$ cat config.mk
export PLATFORM = ihp-sg13g2
export DESIGN_NAME = sd_vedic_mac_seq
export DESIGN_NICKNAME = d
export VERILOG_FILES = /design/src/rtl/sd_mac_pkg.sv /design/src/rtl/SD_vedic_8X8.sv /design/src/rtl/sd_vedic_mac_seq.sv
export SDC_FILE = /design/constraint.sdc
export NUM_CORES = 1
export LEC_CHECK = 0
export ABC_CLOCK_PERIOD_IN_PS = 3510
export BUFFER_PORTS_ARGS = -buffer_cell sg13g2_buf_1
export CAP_MARGIN = 20
export CORE_MARGIN = 20
export CORE_UTILIZATION = 50
export CTS_CLUSTER_DIAMETER = 40
export DETAILED_ROUTE_END_ITERATION = 8
export PLACE_DENSITY = 0.77
export SLEW_MARGIN = 30
export SYNTH_ARGS = -nofsm -noshare
export SYNTH_HDL_FRONTEND = slang
export SYNTH_SLANG_ARGS = --single-unit
$ cat constraint.sdc
create_clock -name clk -period 3.51 [get_ports clk]
set_input_delay 0.702 -clock clk [delete_from_list [all_inputs] [get_ports clk]]
set_output_delay 0.702 -clock clk [all_outputs]
set_load 0.005 [all_outputs]
$ cat src/rtl/sd_mac_pkg.sv
// rtl/sd_mac_pkg.sv - shared types and constants for the vedic MAC sequencer
package sd_mac_pkg;

    typedef enum logic [1:0] {
        IDLE  = 2'd0,
        RUN   = 2'd1,
        DRAIN = 2'd2,
        DONE  = 2'd3
    } state_t;

    localparam int DEF_LEN_W = 8;
    localparam int DEF_ACC_W = 24;
    localparam int PROD_W    = 16;

endpackage

$ cat src/rtl/SD_vedic_8X8.sv
// rtl/SD_vedic_8X8.sv - combinational 8x8 unsigned vedic (urdhva-tiryak) multiplier
module SD_vedic_8X8
    import sd_mac_pkg::*;
(
    input  logic [7:0]        a,
    input  logic [7:0]        b,
    output logic [PROD_W-1:0] p
);

    function automatic logic [3:0] v2(input logic [1:0] x, input logic [1:0] y);
        logic c;
        logic [3:0] r;
        c    = x[1] & y[0] & x[0] & y[1];
        r[0] = x[0] & y[0];
        r[1] = (x[1] & y[0]) ^ (x[0] & y[1]);
        r[2] = (x[1] & y[1]) ^ c;
        r[3] = x[1] & y[1] & c;
        return r;
    endfunction

    // Each level combines four half-width partials: low, two cross terms, high.
    function automatic logic [7:0] v4(input logic [3:0] x, input logic [3:0] y);
        logic [3:0] q0, q1, q2, q3;
        logic [4:0] mid;
        q0  = v2(x[1:0], y[1:0]);
        q1  = v2(x[3:2], y[1:0]);
        q2  = v2(x[1:0], y[3:2]);
        q3  = v2(x[3:2], y[3:2]);
        mid = {1'b0, q1} + {1'b0, q2};
        return {4'b0, q0} + {1'b0, mid, 2'b0} + {q3, 4'b0};
    endfunction

    logic [7:0] q0, q1, q2, q3;
    logic [8:0] mid;

    always_comb begin
        q0  = v4(a[3:0], b[3:0]);
        q1  = v4(a[7:4], b[3:0]);
        q2  = v4(a[3:0], b[7:4]);
        q3  = v4(a[7:4], b[7:4]);
        mid = {1'b0, q1} + {1'b0, q2};
        p   = {8'b0, q0} + {3'b0, mid, 4'b0} + {q3, 8'b0};
    end

endmodule

$ cat src/rtl/sd_vedic_mac_seq.sv
// rtl/sd_vedic_mac_seq.sv - burst dot-product sequencer around one SD_vedic_8X8
module sd_vedic_mac_seq
    import sd_mac_pkg::*;
#(
    parameter int LEN_W = DEF_LEN_W,
    parameter int ACC_W = DEF_ACC_W
) (
    input  logic             clk,
    input  logic             rst_n,
    input  logic             start,
    input  logic [LEN_W-1:0] len,
    input  logic             abort,
    input  logic             in_valid,
    output logic             in_ready,
    input  logic [7:0]       a,
    input  logic [7:0]       b,
    output logic             out_valid,
    input  logic             out_ready,
    output logic [ACC_W-1:0] acc_out,
    output logic             overflow,
    output logic             busy
);

    state_t              state_q, state_d;
    logic [LEN_W-1:0]    cnt_q;
    logic [PROD_W-1:0]   prod, p_q;
    logic                p_vld;
    logic [ACC_W-1:0]    acc_q;
    logic                ovf_q;
    logic                beat;
    logic                go;
    logic [ACC_W:0]      acc_sum;

    SD_vedic_8X8 u_mul (
        .a (a),
        .b (b),
        .p (prod)
    );

    // abort gates the handshakes combinationally so it wins over a same-cycle beat
    always_comb begin
        state_d   = state_q;
        in_ready  = 1'b0;
        out_valid = 1'b0;
        unique case (state_q)
            IDLE: begin
                if (start && !abort)
                    state_d = (len != '0) ? RUN : DONE;
            end
            RUN: begin
                in_ready = !abort;
                if (abort)
                    state_d = IDLE;
                else if (in_valid && cnt_q == LEN_W'(1))
                    state_d = DRAIN;
            end
            DRAIN: begin
                state_d = abort ? IDLE : DONE;
            end
            DONE: begin
                out_valid = !abort;
                if (abort || out_ready)
                    state_d = IDLE;
            end
        endcase
    end

    assign beat    = in_valid && in_ready;
    assign go      = (state_q == IDLE) && start && !abort;
    assign acc_sum = {1'b0, acc_q} + (ACC_W + 1)'(p_q);

    always_ff @(posedge clk or negedge rst_n) begin
        if (!rst_n) begin
            state_q <= IDLE;
            cnt_q   <= '0;
            p_q     <= '0;
            p_vld   <= 1'b0;
            acc_q   <= '0;
            ovf_q   <= 1'b0;
        end else begin
            state_q <= state_d;
            if (go) begin
                acc_q <= '0;
                ovf_q <= 1'b0;
                cnt_q <= len;
            end else if (p_vld && !abort) begin
                acc_q <= acc_sum[ACC_W-1:0];
                if (acc_sum[ACC_W])
                    ovf_q <= 1'b1;
            end
            if (beat) begin
                p_q   <= prod;
                p_vld <= 1'b1;
                cnt_q <= cnt_q - LEN_W'(1);
            end else begin
                p_vld <= 1'b0;
            end
        end
    end

    assign acc_out  = acc_q;
    assign overflow = ovf_q;
    assign busy     = (state_q != IDLE);

endmodule

==> qor.log, run 1 <==
[final_layout] fill cell instance count of the final layout 1,303
[timing] timing-limited maximum frequency 299 MHz
[timing] Worst-Margin Slew 0.286 ns
[logic_synthesis] cell with the most instances after synthesis nand2_1
[logic_synthesis] mapped cell area 11,000 µm²
[critical_path] startpoint type of the worst setup path input port
[final_layout] final non-filler cell total 1,024
[timing] Worst slew margin 0.886
[grt] Most Crowded Layer GR Metal2
[min_path] Hold Crit Class flip-flop to flip-flop
[critical_path] Arrival @ worst endpoint 3.40 ns
[pwr] cell area power density 213 nW/µm²
[logic_synthesis] sequential-to-total area share from yosys stat 0.231
[route] vias per cell 6.01
[critical_path] largest fanout on the critical path 6
[logic_synthesis] Post-Syn Instances 893
[timing] final hold viol count 0
[floorplan] tap cell count 0
[timing] shortest period the worst path allows 3.34 ns
[grt] maximum number of pins on one net before global-route repair 9
[logic_synthesis] largest area contributor in the synthesized netlist dfrbpq_1
[critical_path] launch point of the worst reg-to-reg path acc_out[0]
[flow_run] MaxCap Viol Count 0
[critical_path] cells on worst reg2reg path 17
[critical_path] CP required 3.57 ns
[clock_tree] H-tree Lvls 3
[route] number of DRC violations after detailed routing 0
[grt] Overall Global Routing Usage 0.0755
[pwr] net switching power 825 µW
[floorplan] starting utilization of the core area 0.519
[route] vias after detailed routing 6,158
[critical_path] critical path endpoint category flip-flop
[grt] wire length of the first global-routing pass 33,700 µm
[logic_synthesis] number of different library cells in the post-synthesis netlist 38
[grt] GRT Metal4 Usage 0.000873
[clock_tree] number of buffers on the longest clock path 2
[pwr] total power consumption of the routed design 2530 µW
[clock_tree] clock insertion delay at the later pin of the skew report 0.17 ns
[route] count of TritonRoute iterations in the first routing pass 4
[critical_path] cell-by-cell listing of the critical path buf_1 -> nand2_2 -> xor2_1 -> xnor2_1 -> buf_1 -> mux2_2 -> a21oi_1 -> xnor2_1 -> xnor2_1 -> buf_1 -> xnor2_1 -> or2_1 -> nand3b_1 -> a21o_1 -> a221oi_1 -> o21ai_1 -> nand3_1 -> nand3_1 -> a221oi_1 -> a21o_1
[floorplan] Boundary Pins 58
[timing] Sum Neg Setup Slack 0 ns
[critical_path] launch point of the critical path a[6]
[route] post-route ant nets 0
[placed_design] number of placed cells counting well taps 997
[clock_tree] clk sink count 52
[floorplan] width of the die 189 µm
[grt] vias in the first global route 5,993
[critical_path] reg-to-reg setup timing slack 0.77 ns
[clock_tree] number of hold buffers added after CTS 0
[final_layout] footprint of the multi-input gates 7560 µm²
[timing] post-route setup slack 0.168 ns
[timing] Tcrit/Tclk final 0.952
[logic_synthesis] average instance area after synthesis 12.4 µm²
[placed_design] post-DP HPWL 17,100 µm
[logic_synthesis] number of nets in the synthesized netlist 923
[final_layout] fraction of final layout cells with drive strength greater than 1 0.0488
[critical_path] Worst Setup EP p_q[15]
[logic_synthesis] leading post-synthesis cells by instance count nand2_1, nor2_1, xnor2_1
[final_layout] relative area change from synthesis to final layout 7.39%
[pwr] part of the power in registers 0.461
[critical_path] slowest stage cell on the critical path xnor2_1
[clock_tree] TritonCTS clock tree done
[floorplan] area enclosed by the die boundary 35,600 µm²
[pwr] Internal Power 1700 µW
[route] wire length reported by the detailed router 20,600 µm
[timing] max-fanout violation count 0
[grt] leftover overflow at the end of global routing 0
[pwr] Combinational Power Share 0.408
[critical_path] largest incremental delay on the critical path 0.22 ns
[outcome] run status complete, no violations
[final_layout] net count reported at finish 1,052
[final_layout] count of antenna diodes in the layout 0
[logic_synthesis] cell types occupying the most area after synthesis dfrbpq_1, xnor2_1, nand2_1
[timing] Hold Worst Slack 0.287 ns
[logic_synthesis] Seq cells post-synth 52
[critical_path] CP most frequent cell xnor2_1
[grt] Global Route Metal2 Usage 0.190
[clock_tree] CTS buffer count 9
[grt] global routing usage on Metal3 0.120
[pwr] switching power as a share of total power 0.326
[logic_synthesis] Yosys warning count 1
[critical_path] endpoint of the most critical register-to-register path acc_out[23]
[clock_tree] CTS clock-pin slew for the worst setup and hold paths 0.03 ns
[floorplan] floorplan core area 21,300 µm²
[floorplan] row count 38
[route] wire length per cell 20.1 µm
[placed_design] number of buffers inserted by port buffering 57
[logic_synthesis] most used flip-flop cell after synthesis dfrbpq_1
[final_layout] sequential cell area 2550 µm²
[pwr] maximum resistive drop on vdd 3.92 mV
[pwr] Leakage Power 0.625 µW
[timing] Clock Skews 0.00278 ns
[logic_synthesis] area share of the leading cell type in the synthesized netlist 0.231
[grt] number of antenna violations at the first check in global routing 0
[critical_path] class of the most critical setup path input port to flip-flop
[timing] Max Slew Vio Count 0
[placed_design] final RePlAce weighted congestion 0.531
[pwr] power share of the clock group 0.131
[clock_tree] clock root cell buf_8
[route] DRC marker count from the first detailed-route iteration 287
[timing] setup-violating endpoint count in the final report 0
[floorplan] Vert. Die Dim 189 µm
[placed_design] worst setup slack after placement -0.0719 ns
cell usage in the layout (no fill, tap or decap), drive strengths merged:
| cell | n |
|---|---|
| buf | 191 |
| nand2 | 122 |
| nor2 | 103 |
| xnor2 | 81 |
| a21oi | 73 |
| o21ai | 71 |
| dfrbpq | 52 |
| xor2 | 35 |
| inv | 34 |
| nor3 | 31 |
| and2 | 31 |
| nand3 | 29 |
| nand4 | 27 |
| nand2b | 23 |
| a221oi | 19 |
| a21o | 16 |
| a22oi | 14 |
| or2 | 14 |
| mux2 | 12 |
| and3 | 10 |
| nor4 | 10 |
| nand3b | 9 |
| nor2b | 7 |
| or3 | 5 |
| and4 | 4 |
| or4 | 1 |
timing repair:
item / in CTS / in global routing
resized for setup: 0 / 12
endpoints found under the setup margin: 0 / 4
setup buffers: 0 / 14
routing by layer:
| layer | share of wire | wire length (µm) |
|---|---|---|
| Metal5 | 0.00024 | 5 |
| Metal4 | 0.029 | 589 |
| Metal3 | 0.44 | 9160 |
| Metal2 | 0.53 | 10800 |
worst max-delay path, delay by kind of cell:
kind / cells / cell delay, ns
muxes: 1 / 0.18
and+or+nand+nor: 5 / 0.43
xor gates and xnor gates: 5 / 0.93
buffers and inverters: 3 / 0.35
AOI/OAI and AO/OA: 6 / 0.82
kinds of logic (layout without fill, tap and decap cells):
| logic type | after synthesis | in the layout | synth area share |
|---|---|---|---|
| and+or+nand+nor | 426 | 426 | 0.333 |
| AOI/OAI and AO/OA | 193 | 193 | 0.176 |
| xor gates and xnor gates | 116 | 116 | 0.152 |
| buffers and inverters | 94 | 225 | 0.0874 |
| DFF | 52 | 52 | 0.231 |
| muxes | 12 | 12 | 0.0205 |
cell type report:
class	instances	area share
Sequential cell	52	0.215
Inverter	30	0.0138
Multi-Input combinational cell	747	0.637
Clock buffer	9	0.0179
Clock inverter	4	0.00183
Timing Repair Buffer	182	0.115
power by group through the flow:
stage	Combinational [µW]	Sequential (µW)	Clock [µW]
after floorplan	853	1120	0
after global placement	977	1170	0
after detailed placement	998	1180	0
after CTS	1000	1170	338
after global routing	1150	1190	358
final	1030	1170	330
through the flow:
step            util  cell area [µm²]
2_1_floorplan      -            11000
3_3_place_gp   0.539            11500
3_5_place_dp   0.539            11500
4_1_cts        0.550            11700
5_1_grt        0.557            11900
6_report       0.557            11900
sequential cells by signal, summed over array words and instances (netlist names):
register / count
acc_out: 24
cnt_q: 8
overflow: 1
p_q: 16
p_vld: 1
state_q: 2
how the worst min path moves through the flow:
stage          startpoint        to  slack [ns]  cells past startpoint
2_1_floorplan    cnt_q[3]  cnt_q[3]        0.27                      2
3_3_place_gp     cnt_q[3]  cnt_q[3]        0.28                      2
3_5_place_dp     overflow  overflow        0.28                      2
4_1_cts          overflow  overflow        0.29                      2
5_1_grt          overflow  overflow        0.32                      2
6_report         overflow  overflow        0.29                      2
Note: power is estimated with default switching activity, not from simulation.
==> inputs of run 2 (changes only) <==
Settings changed: CORE_UTILIZATION 50 to 40, PLACE_DENSITY 0.77 to 0.65, SYNTH_HIERARCHICAL set to 1.
==> run 2 against run 1 <==
- synthesized cell count fell by 4.9%
- clock power about the same
- combinational power fell by 20%
- critical path depth decreased by 1
- wire length fell by 5.0%
- critical path type unchanged
- largest cell class unchanged
- highest routed layer is now Metal4
==> qor.log, run 2 <==
[logic_synthesis] number of nets in the synthesized netlist 879 [-4.8%]
[critical_path] startpoint type of the worst setup path input port
[critical_path] class of the most critical setup path input port to flip-flop
[logic_synthesis] Post-Syn Instances 849 [-4.9%]
[timing] Max Slew Vio Count 0 [unchanged]
[timing] final hold viol count 0 [unchanged]
[min_path] Worst Hold Depth 1 [-1]
[route] DRC marker count from the first detailed-route iteration 305 [+6.3%]
[timing] Sum Neg Setup Slack 0 ns [unchanged]
[logic_synthesis] area fraction in and, or, nand and nor cells after synthesis 0.309 [-0.0244]
[route] count of TritonRoute iterations in the first routing pass 4 [unchanged]
[logic_synthesis] dominant combinational cell family by area after synthesis simple AND/OR/NAND/NOR gates
[placed_design] final RePlAce weighted congestion 0.513 [-3.4%]
[clock_tree] H-tree Lvls 3 [unchanged]
[logic_synthesis] synthesized-area fraction occupied by ao, oa, aoi and oai cells 0.202 [+0.0258]
[route] wire length reported by the detailed router 19,500 µm [-5.0%]
[floorplan] area enclosed by the die boundary 40,600 µm² [+14%]
[logic_synthesis] most used flip-flop cell after synthesis dfrbpq_1
[clock_tree] CTS buffer count 9 [unchanged]
[route] detailed-routed wire length on Metal3 8710 µm [-4.9%]
[critical_path] Arrival @ worst endpoint 3.26 ns [-0.14 ns]
[final_layout] count of antenna diodes in the layout 0 [unchanged]
[logic_synthesis] XOR/XNOR share of the synthesized area 0.154 [+0.00200]
[grt] number of antenna violations at the first check in global routing 0 [unchanged]
[logic_synthesis] Yosys warning count 4 [+3]
[placed_design] number of placed cells counting well taps 945 [-5.2%]
[timing] setup-violating endpoint count in the final report 0 [unchanged]
[route] total length of routed Metal4 wires 447 µm [-24%]
[critical_path] CP required 3.56 ns [about the same]
[min_path] Hold Crit Class flip-flop to flip-flop
[grt] leftover overflow at the end of global routing 0 [unchanged]
[placed_design] number of buffers inserted by port buffering 57 [unchanged]
[logic_synthesis] Seq cells post-synth 52 [unchanged]
[timing] Worst slew margin 0.835 [-0.0513]
[min_path] endpoint of the worst hold-timing path state_q[1]
[timing] shortest period the worst path allows 3.21 ns [-0.128 ns]
[final_layout] fraction of final layout cells with drive strength greater than 1 0.0208 [-0.0281]
[final_layout] number of flip-flops under the largest register name 24 [unchanged]
[outcome] run status complete, no violations
[logic_synthesis] number of different library cells in the post-synthesis netlist 31 [-18%]
[final_layout] final non-filler cell total 963 [-6.0%]
[floorplan] floorplan core area 25,600 µm² [+20%]
[logic_synthesis] leading post-synthesis cells by instance count nand2_1, o21ai_1, xnor2_1
[grt] vias in the first global route 5,585 [-6.8%]
[route] vias after detailed routing 5,882 [-4.5%]
[timing] timing-limited maximum frequency 311 MHz [+4.0%]
[logic_synthesis] largest area contributor in the synthesized netlist dfrbpq_1
[clock_tree] clk sink count 52 [unchanged]
[final_layout] net count reported at finish 991 [-5.8%]
[critical_path] reg-to-reg setup timing slack 1.59 ns [+0.82 ns]
[floorplan] Vert. Die Dim 202 µm [+6.8%]
[grt] Overall Global Routing Usage 0.0646 [-0.0109]
[clock_tree] clock insertion delay at the later pin of the skew report 0.18 ns [about the same]
[floorplan] width of the die 202 µm [+6.8%]
[critical_path] largest fanout on the critical path 8 [+2]
[flow_run] MaxCap Viol Count 0 [unchanged]
[clock_tree] CTS clock-pin slew for the worst setup and hold paths 0.03 ns [about the same]
[final_layout] relative area change from synthesis to final layout 8.66%
[logic_synthesis] cell types occupying the most area after synthesis dfrbpq_1, xnor2_1, o21ai_1
[logic_synthesis] mapped cell area 10,400 µm² [-5.6%]
[clock_tree] clock root cell buf_8
[timing] Clock Skews 0.00361 ns [+0.000824 ns]
[route] WL Metal2 10,400 µm [-4.1%]
[critical_path] critical path endpoint category flip-flop
[critical_path] endpoint of the most critical register-to-register path acc_out[20]
[final_layout] most common library cell in the layout ignoring fill and taps buf_1
[clock_tree] TritonCTS clock tree done
[timing] max-fanout violation count 0 [unchanged]
[logic_synthesis] sequential-to-total area share from yosys stat 0.244 [+0.0136]
[floorplan] tap cell count 0 [unchanged]
[route] number of DRC violations after detailed routing 0 [unchanged]
[grt] wire length of the first global-routing pass 32,100 µm [-4.9%]
[floorplan] Boundary Pins 58 [unchanged]
[route] vias per cell 6.11 [+1.6%]
[min_path] min-delay src state_q[0]
[placed_design] post-DP HPWL 16,300 µm [-4.8%]
[logic_synthesis] cell with the most instances after synthesis nand2_1
[grt] maximum number of pins on one net before global-route repair 9 [unchanged]
[timing] Worst-Margin Slew 0.414 ns [+0.129 ns]
[timing] RSZ-0062 raised after global routing no
[final_layout] commonest cells after routing, fill and taps aside buf_1, nand2_1, o21ai_1, xnor2_1, nor2_1
[clock_tree] number of buffers on the longest clock path 2 [unchanged]
[timing] Tcrit/Tclk final 0.916 [-0.0365]
[logic_synthesis] share of synthesized area spent on multiplexers 0.0261 [+0.00555]
[route] wire length per cell 20.3 µm [+0.99%]
[route] post-route ant nets 0 [unchanged]
[pwr] Leakage Power 0.922 µW [+47%]
[pwr] total power consumption of the routed design 2250 µW [-11%]
[logic_synthesis] area share of the leading cell type in the synthesized netlist 0.244 [+0.0136]
[clock_tree] number of hold buffers added after CTS 0 [unchanged]
[pwr] cell area power density 198 nW/µm² [-7.1%]
[floorplan] starting utilization of the core area 0.408 [-0.111]
[floorplan] row count 42 [+11%]
[critical_path] cells on worst reg2reg path 11 [-6]
[logic_synthesis] average instance area after synthesis 12.3 µm² [-0.66%]
[pwr] maximum resistive drop on vdd 8.19 mV [+110%]
[critical_path] launch point of the worst reg-to-reg path p_q[8]
[run 2: cell count changes in the layout (fill, tap and decap cells not counted), sizes merged, moves of 5 or more]
cell | before | now
inv | 34 | 54
a21oi | 73 | 65
nor2b | 7 | 15
or3 | 5 | 14
nand2b | 23 | 12
nor2 | 103 | 75
o21ai | 71 | 86
buf | 191 | 154
nand2 | 122 | 104
nand4 | 27 | 20
or2 | 14 | 9
[run 2: critical path: stages]
cell	delay, ns
buf_1	0.12
buf_2	0.15
o21ai_1	0.08
a21oi_1	0.15
o21ai_1	0.17
nand3_1	0.15
and4_1	0.13
nor4_2	0.23
a21o_1	0.14
a22oi_1	0.07
or2_1	0.14
xnor2_1	0.14
a221oi_1	0.24
o21ai_1	0.13
a221oi_1	0.19
or3_1	0.14
xnor2_1	0.10
nand2_1	0.06
o21ai_1	0.04
[run 2: cells by family (layout without fill, tap and decap cells)]
kind of cell           after synthesis  count (layout)
flip-flops                          52              52
XOR/XNOR                           111             111
multiplexers                        15              15
AO/OA/AOI/OAI                      208             208
buffers and inverters               94             208
AND/OR/NAND/NOR                    369             369
[run 2: timing repair]
item                                    in CTS  in global routing
endpoints found under the setup margin       0                  1
resized for setup                            0                  2
setup buffers                                0                  5
[run 2: cell type report]
class                           count  area [µm²]
Multi-Input combinational cell    703        7220
Timing Repair Buffer              145        1060
Sequential cell                    52        2550
Inverter                           50         272
Clock buffer                        9         212
Clock inverter                      4        21.8
Fill cell                        1667       14300
[run 2: routing by layer]
metal	GRT usage	share of wire
Metal5	0	0
Metal3	0.103	0.45
Metal4	0	0.023
Metal2	0.161	0.53
[run 2: stage by stage]
step / hold WS, ns / setup slack, ns / util / instance area (µm²)
after detailed placement: 0.296 / 0.0618 / 0.432 / 11100
after CTS: 0.305 / 0.248 / 0.441 / 11300
after floorplan: 0.269 / 0.313 / - / 10400
final: 0.303 / 0.296 / 0.443 / 11300
after global placement: 0.297 / 0.0872 / 0.432 / 11100
after global routing: 0.330 / 0.00369 / 0.443 / 11300
[run 2: power breakdown]
group          total, µW  switching (µW)  internal [µW]
registers           1090             103            988
logic                823             450            373
clock network        332             139            192
total               2250             691           1550
[run 2: worst max-delay path by stage]
| stage | start | endpoint | slack, ns |
|---|---|---|---|
| floorplan | b[0] | p_q[14] | 0.31 |
| global placement | a[1] | p_q[14] | 0.09 |
| detailed placement | a[1] | p_q[14] | 0.06 |
| CTS | a[1] | p_q[14] | 0.25 |
| global route | b[1] | p_q[14] | 0.004 |
| finish | b[0] | p_q[14] | 0.30 |
==> inputs of run 3 (changes only) <==
Settings changed: CORE_MARGIN 20 to 24, CORE_UTILIZATION 40 to 45, PLACE_DENSITY 0.65 to 0.71, SKIP_CTS_REPAIR_TIMING set to 1.
==> run 3 against run 2 <==
- clock power barely moved
- clock skew rose by 0.0012 ns
- global-route usage barely moved
- cell count fell by 0.73%
- design area fell by 0.27%
- sequential cell count did not move
- maximum frequency fell by 0.45%
- first-iteration DRC count rose by 7.9%
- core utilization rose by 6.1 points
- worst setup slack got worse by 0.015 ns
- critical path type unchanged
- largest power group unchanged
==> qor.log, run 3 (synthesized netlist as in run 2, its figures left out) <==
[critical_path] gate family responsible for the most delay along the worst path XOR/XNOR gates
[timing] Worst-Margin Slew 0.441 ns [+0.0268 ns]
[route] wire length reported by the detailed router 19,300 µm [-1.3%]
[route] vias after detailed routing 5,826 [-0.95%]
[placed_design] final RePlAce weighted congestion 0.494 [-3.6%]
[final_layout] footprint of the multi-input gates 7230 µm² [about the same]
[pwr] total power consumption of the routed design 2250 µW [+0.42%]
[final_layout] sequential cell area 2550 µm² [unchanged]
[critical_path] Arrival @ worst endpoint 3.27 ns [about the same]
[timing] post-route setup slack 0.282 ns [-0.0146 ns]
[clock_tree] clk sink count 52 [unchanged]
[route] count of TritonRoute iterations in the first routing pass 4 [unchanged]
[critical_path] startpoint type of the worst setup path input port
[critical_path] CP most frequent cell xnor2_1
[min_path] Hold Crit Class flip-flop to flip-flop
[placed_design] worst setup slack after placement 0.0267 ns [-0.0351 ns]
[critical_path] CP Buf/Inv Count 1 [-1]
[clock_tree] clock insertion delay at the later pin of the skew report 0.17 ns [about the same]
[grt] maximum number of pins on one net before global-route repair 9 [unchanged]
[critical_path] largest fanout on the critical path 8 [unchanged]
[flow_run] MaxCap Viol Count 0 [unchanged]
[timing] setup-violating endpoint count in the final report 0 [unchanged]
[route] vias per cell 6.09 [-0.23%]
[route] post-route ant nets 0 [unchanged]
[final_layout] fill cell instance count of the final layout 1,392 [-16%]
[timing] RSZ-0062 raised after global routing no
[route] detailed-routed wire length on Metal3 8560 µm [-1.8%]
[final_layout] commonest cells after routing, fill and taps aside buf_1, nand2_1, o21ai_1, xnor2_1, nor2_1
[final_layout] net count reported at finish 984 [-0.71%]
[timing] Worst slew margin 0.824 [-0.0107]
[clock_tree] clock root cell buf_8
[clock_tree] H-tree Lvls 3 [unchanged]
[timing] Clock Skews 0.00484 ns [+0.00123 ns]
[placed_design] number of buffers inserted by port buffering 57 [unchanged]
[timing] Tcrit/Tclk final 0.920 [+0.00417]
[clock_tree] CTS clock-pin slew for the worst setup and hold paths 0.03 ns [about the same]
[route] number of DRC violations after detailed routing 0 [unchanged]
[critical_path] class of the most critical setup path input port to flip-flop
[floorplan] area enclosed by the die boundary 40,100 µm² [-1.2%]
[timing] shortest period the worst path allows 3.23 ns [+0.0146 ns]
[clock_tree] CTS buffer count 9 [unchanged]
[route] wire length per cell 20.2 µm [-0.61%]
[floorplan] starting utilization of the core area 0.465 [+0.0577]
[critical_path] CP required 3.55 ns [about the same]
[critical_path] largest incremental delay on the critical path 0.22 ns [-0.02 ns]
[grt] Overall Global Routing Usage 0.0649 [+0.000294]
[pwr] maximum resistive drop on vdd 5.35 mV [-35%]
[timing] Max Slew Vio Count 0 [unchanged]
[clock_tree] number of buffers on the longest clock path 2 [unchanged]
[grt] number of antenna violations at the first check in global routing 0 [unchanged]
[final_layout] count of antenna diodes in the layout 0 [unchanged]
[pwr] Leakage Power 0.731 µW [-21%]
[final_layout] relative area change from synthesis to final layout 8.36%
[floorplan] row count 39 [-7.1%]
[final_layout] fraction of final layout cells with drive strength greater than 1 0.0282 [+0.00747]
[timing] max-fanout violation count 0 [unchanged]
[route] total length of routed Metal4 wires 445 µm [-0.45%]
[floorplan] width of the die 200 µm [-0.61%]
[outcome] run status complete, no violations
[clock_tree] TritonCTS clock tree done
[final_layout] number of flip-flops under the largest register name 24 [unchanged]
[timing] timing-limited maximum frequency 310 MHz [-0.45%]
[placed_design] post-DP HPWL 15,900 µm [-2.7%]
[floorplan] tap cell count 0 [unchanged]
[floorplan] Vert. Die Dim 200 µm [-0.61%]
[grt] vias in the first global route 5,753 [+3.0%]
[critical_path] slowest stage cell on the critical path xnor2_1
[grt] wire length of the first global-routing pass 32,300 µm [+0.72%]
[timing] final hold viol count 0 [unchanged]
[pwr] cell area power density 199 nW/µm² [+0.69%]
[critical_path] cell-by-cell listing of the critical path buf_1 -> and2_1 -> xnor2_1 -> nand2_1 -> xor2_1 -> a221oi_1 -> a21oi_1 -> xnor2_1 -> xnor2_1 -> xnor2_1 -> or2_1 -> a221oi_1 -> o21ai_1 -> a221oi_1 -> or3_1 -> xnor2_1 -> nand2_1 -> o21ai_1
[floorplan] Boundary Pins 58 [unchanged]
[timing] Sum Neg Setup Slack 0 ns [unchanged]
[route] WL Metal2 10,300 µm [-1.1%]
[route] DRC marker count from the first detailed-route iteration 329 [+7.9%]
[floorplan] floorplan core area 22,400 µm² [-12%]
[final_layout] most common library cell in the layout ignoring fill and taps buf_1
[grt] leftover overflow at the end of global routing 0 [unchanged]
[critical_path] critical path endpoint category flip-flop
## run 3: cell count changes in the layout (fill, tap and decap cells not counted), sizes merged
cell / previous run / this run
buf: 154 / 147
## run 3: final cells by class
type	instances	share of cell area
Multi-Input combinational cell	703	0.639
Clock buffer	9	0.0188
Sequential cell	52	0.225
Timing Repair Buffer	138	0.0908
Clock inverter	4	0.00193
Inverter	50	0.0241
## run 3: metrics by stage
step / hold WS (ns) / area [µm²] / util / instances
6_report: 0.301 / 11300 / 0.504 / 956
5_1_grt: 0.327 / 11300 / 0.504 / 956
4_1_cts: 0.302 / 11200 / 0.500 / 948
3_5_place_dp: 0.293 / 11000 / 0.490 / 935
3_3_place_gp: 0.292 / 11000 / 0.490 / 935
2_1_floorplan: 0.269 / 10400 / - / 849
## run 3: routing by layer
metal   GRT usage  vias to the layer above  part of all wire
Metal4          0                        2             0.023
Metal3      0.104                       96              0.44
Metal2      0.161                     2562              0.53
Metal5          0                        -           0.00062
Metal1          -                     3166                 -
## run 3: report_power, final
group,total (µW),switching (µW),internal (µW)
combinational,833,454,378
sequential,1090,103,988
clock,331,138,192
## run 3: worst paths after layout
kind / cells after the start / start / slack [ns] / to
setup reg to reg: 11 / acc_out[5] / 1.53 / acc_out[20]
setup / recovery: 18 / b[0] / 0.28 / p_q[14]
min in group asynchronous: 1 / rst_n / 0.82 / acc_out[23]
max in group asynchronous: 4 / rst_n / 1.89 / p_q[0]
hold / removal: 1 / state_q[0] / 0.30 / state_q[1]
hold reg to reg: 1 / state_q[0] / 0.30 / state_q[1]
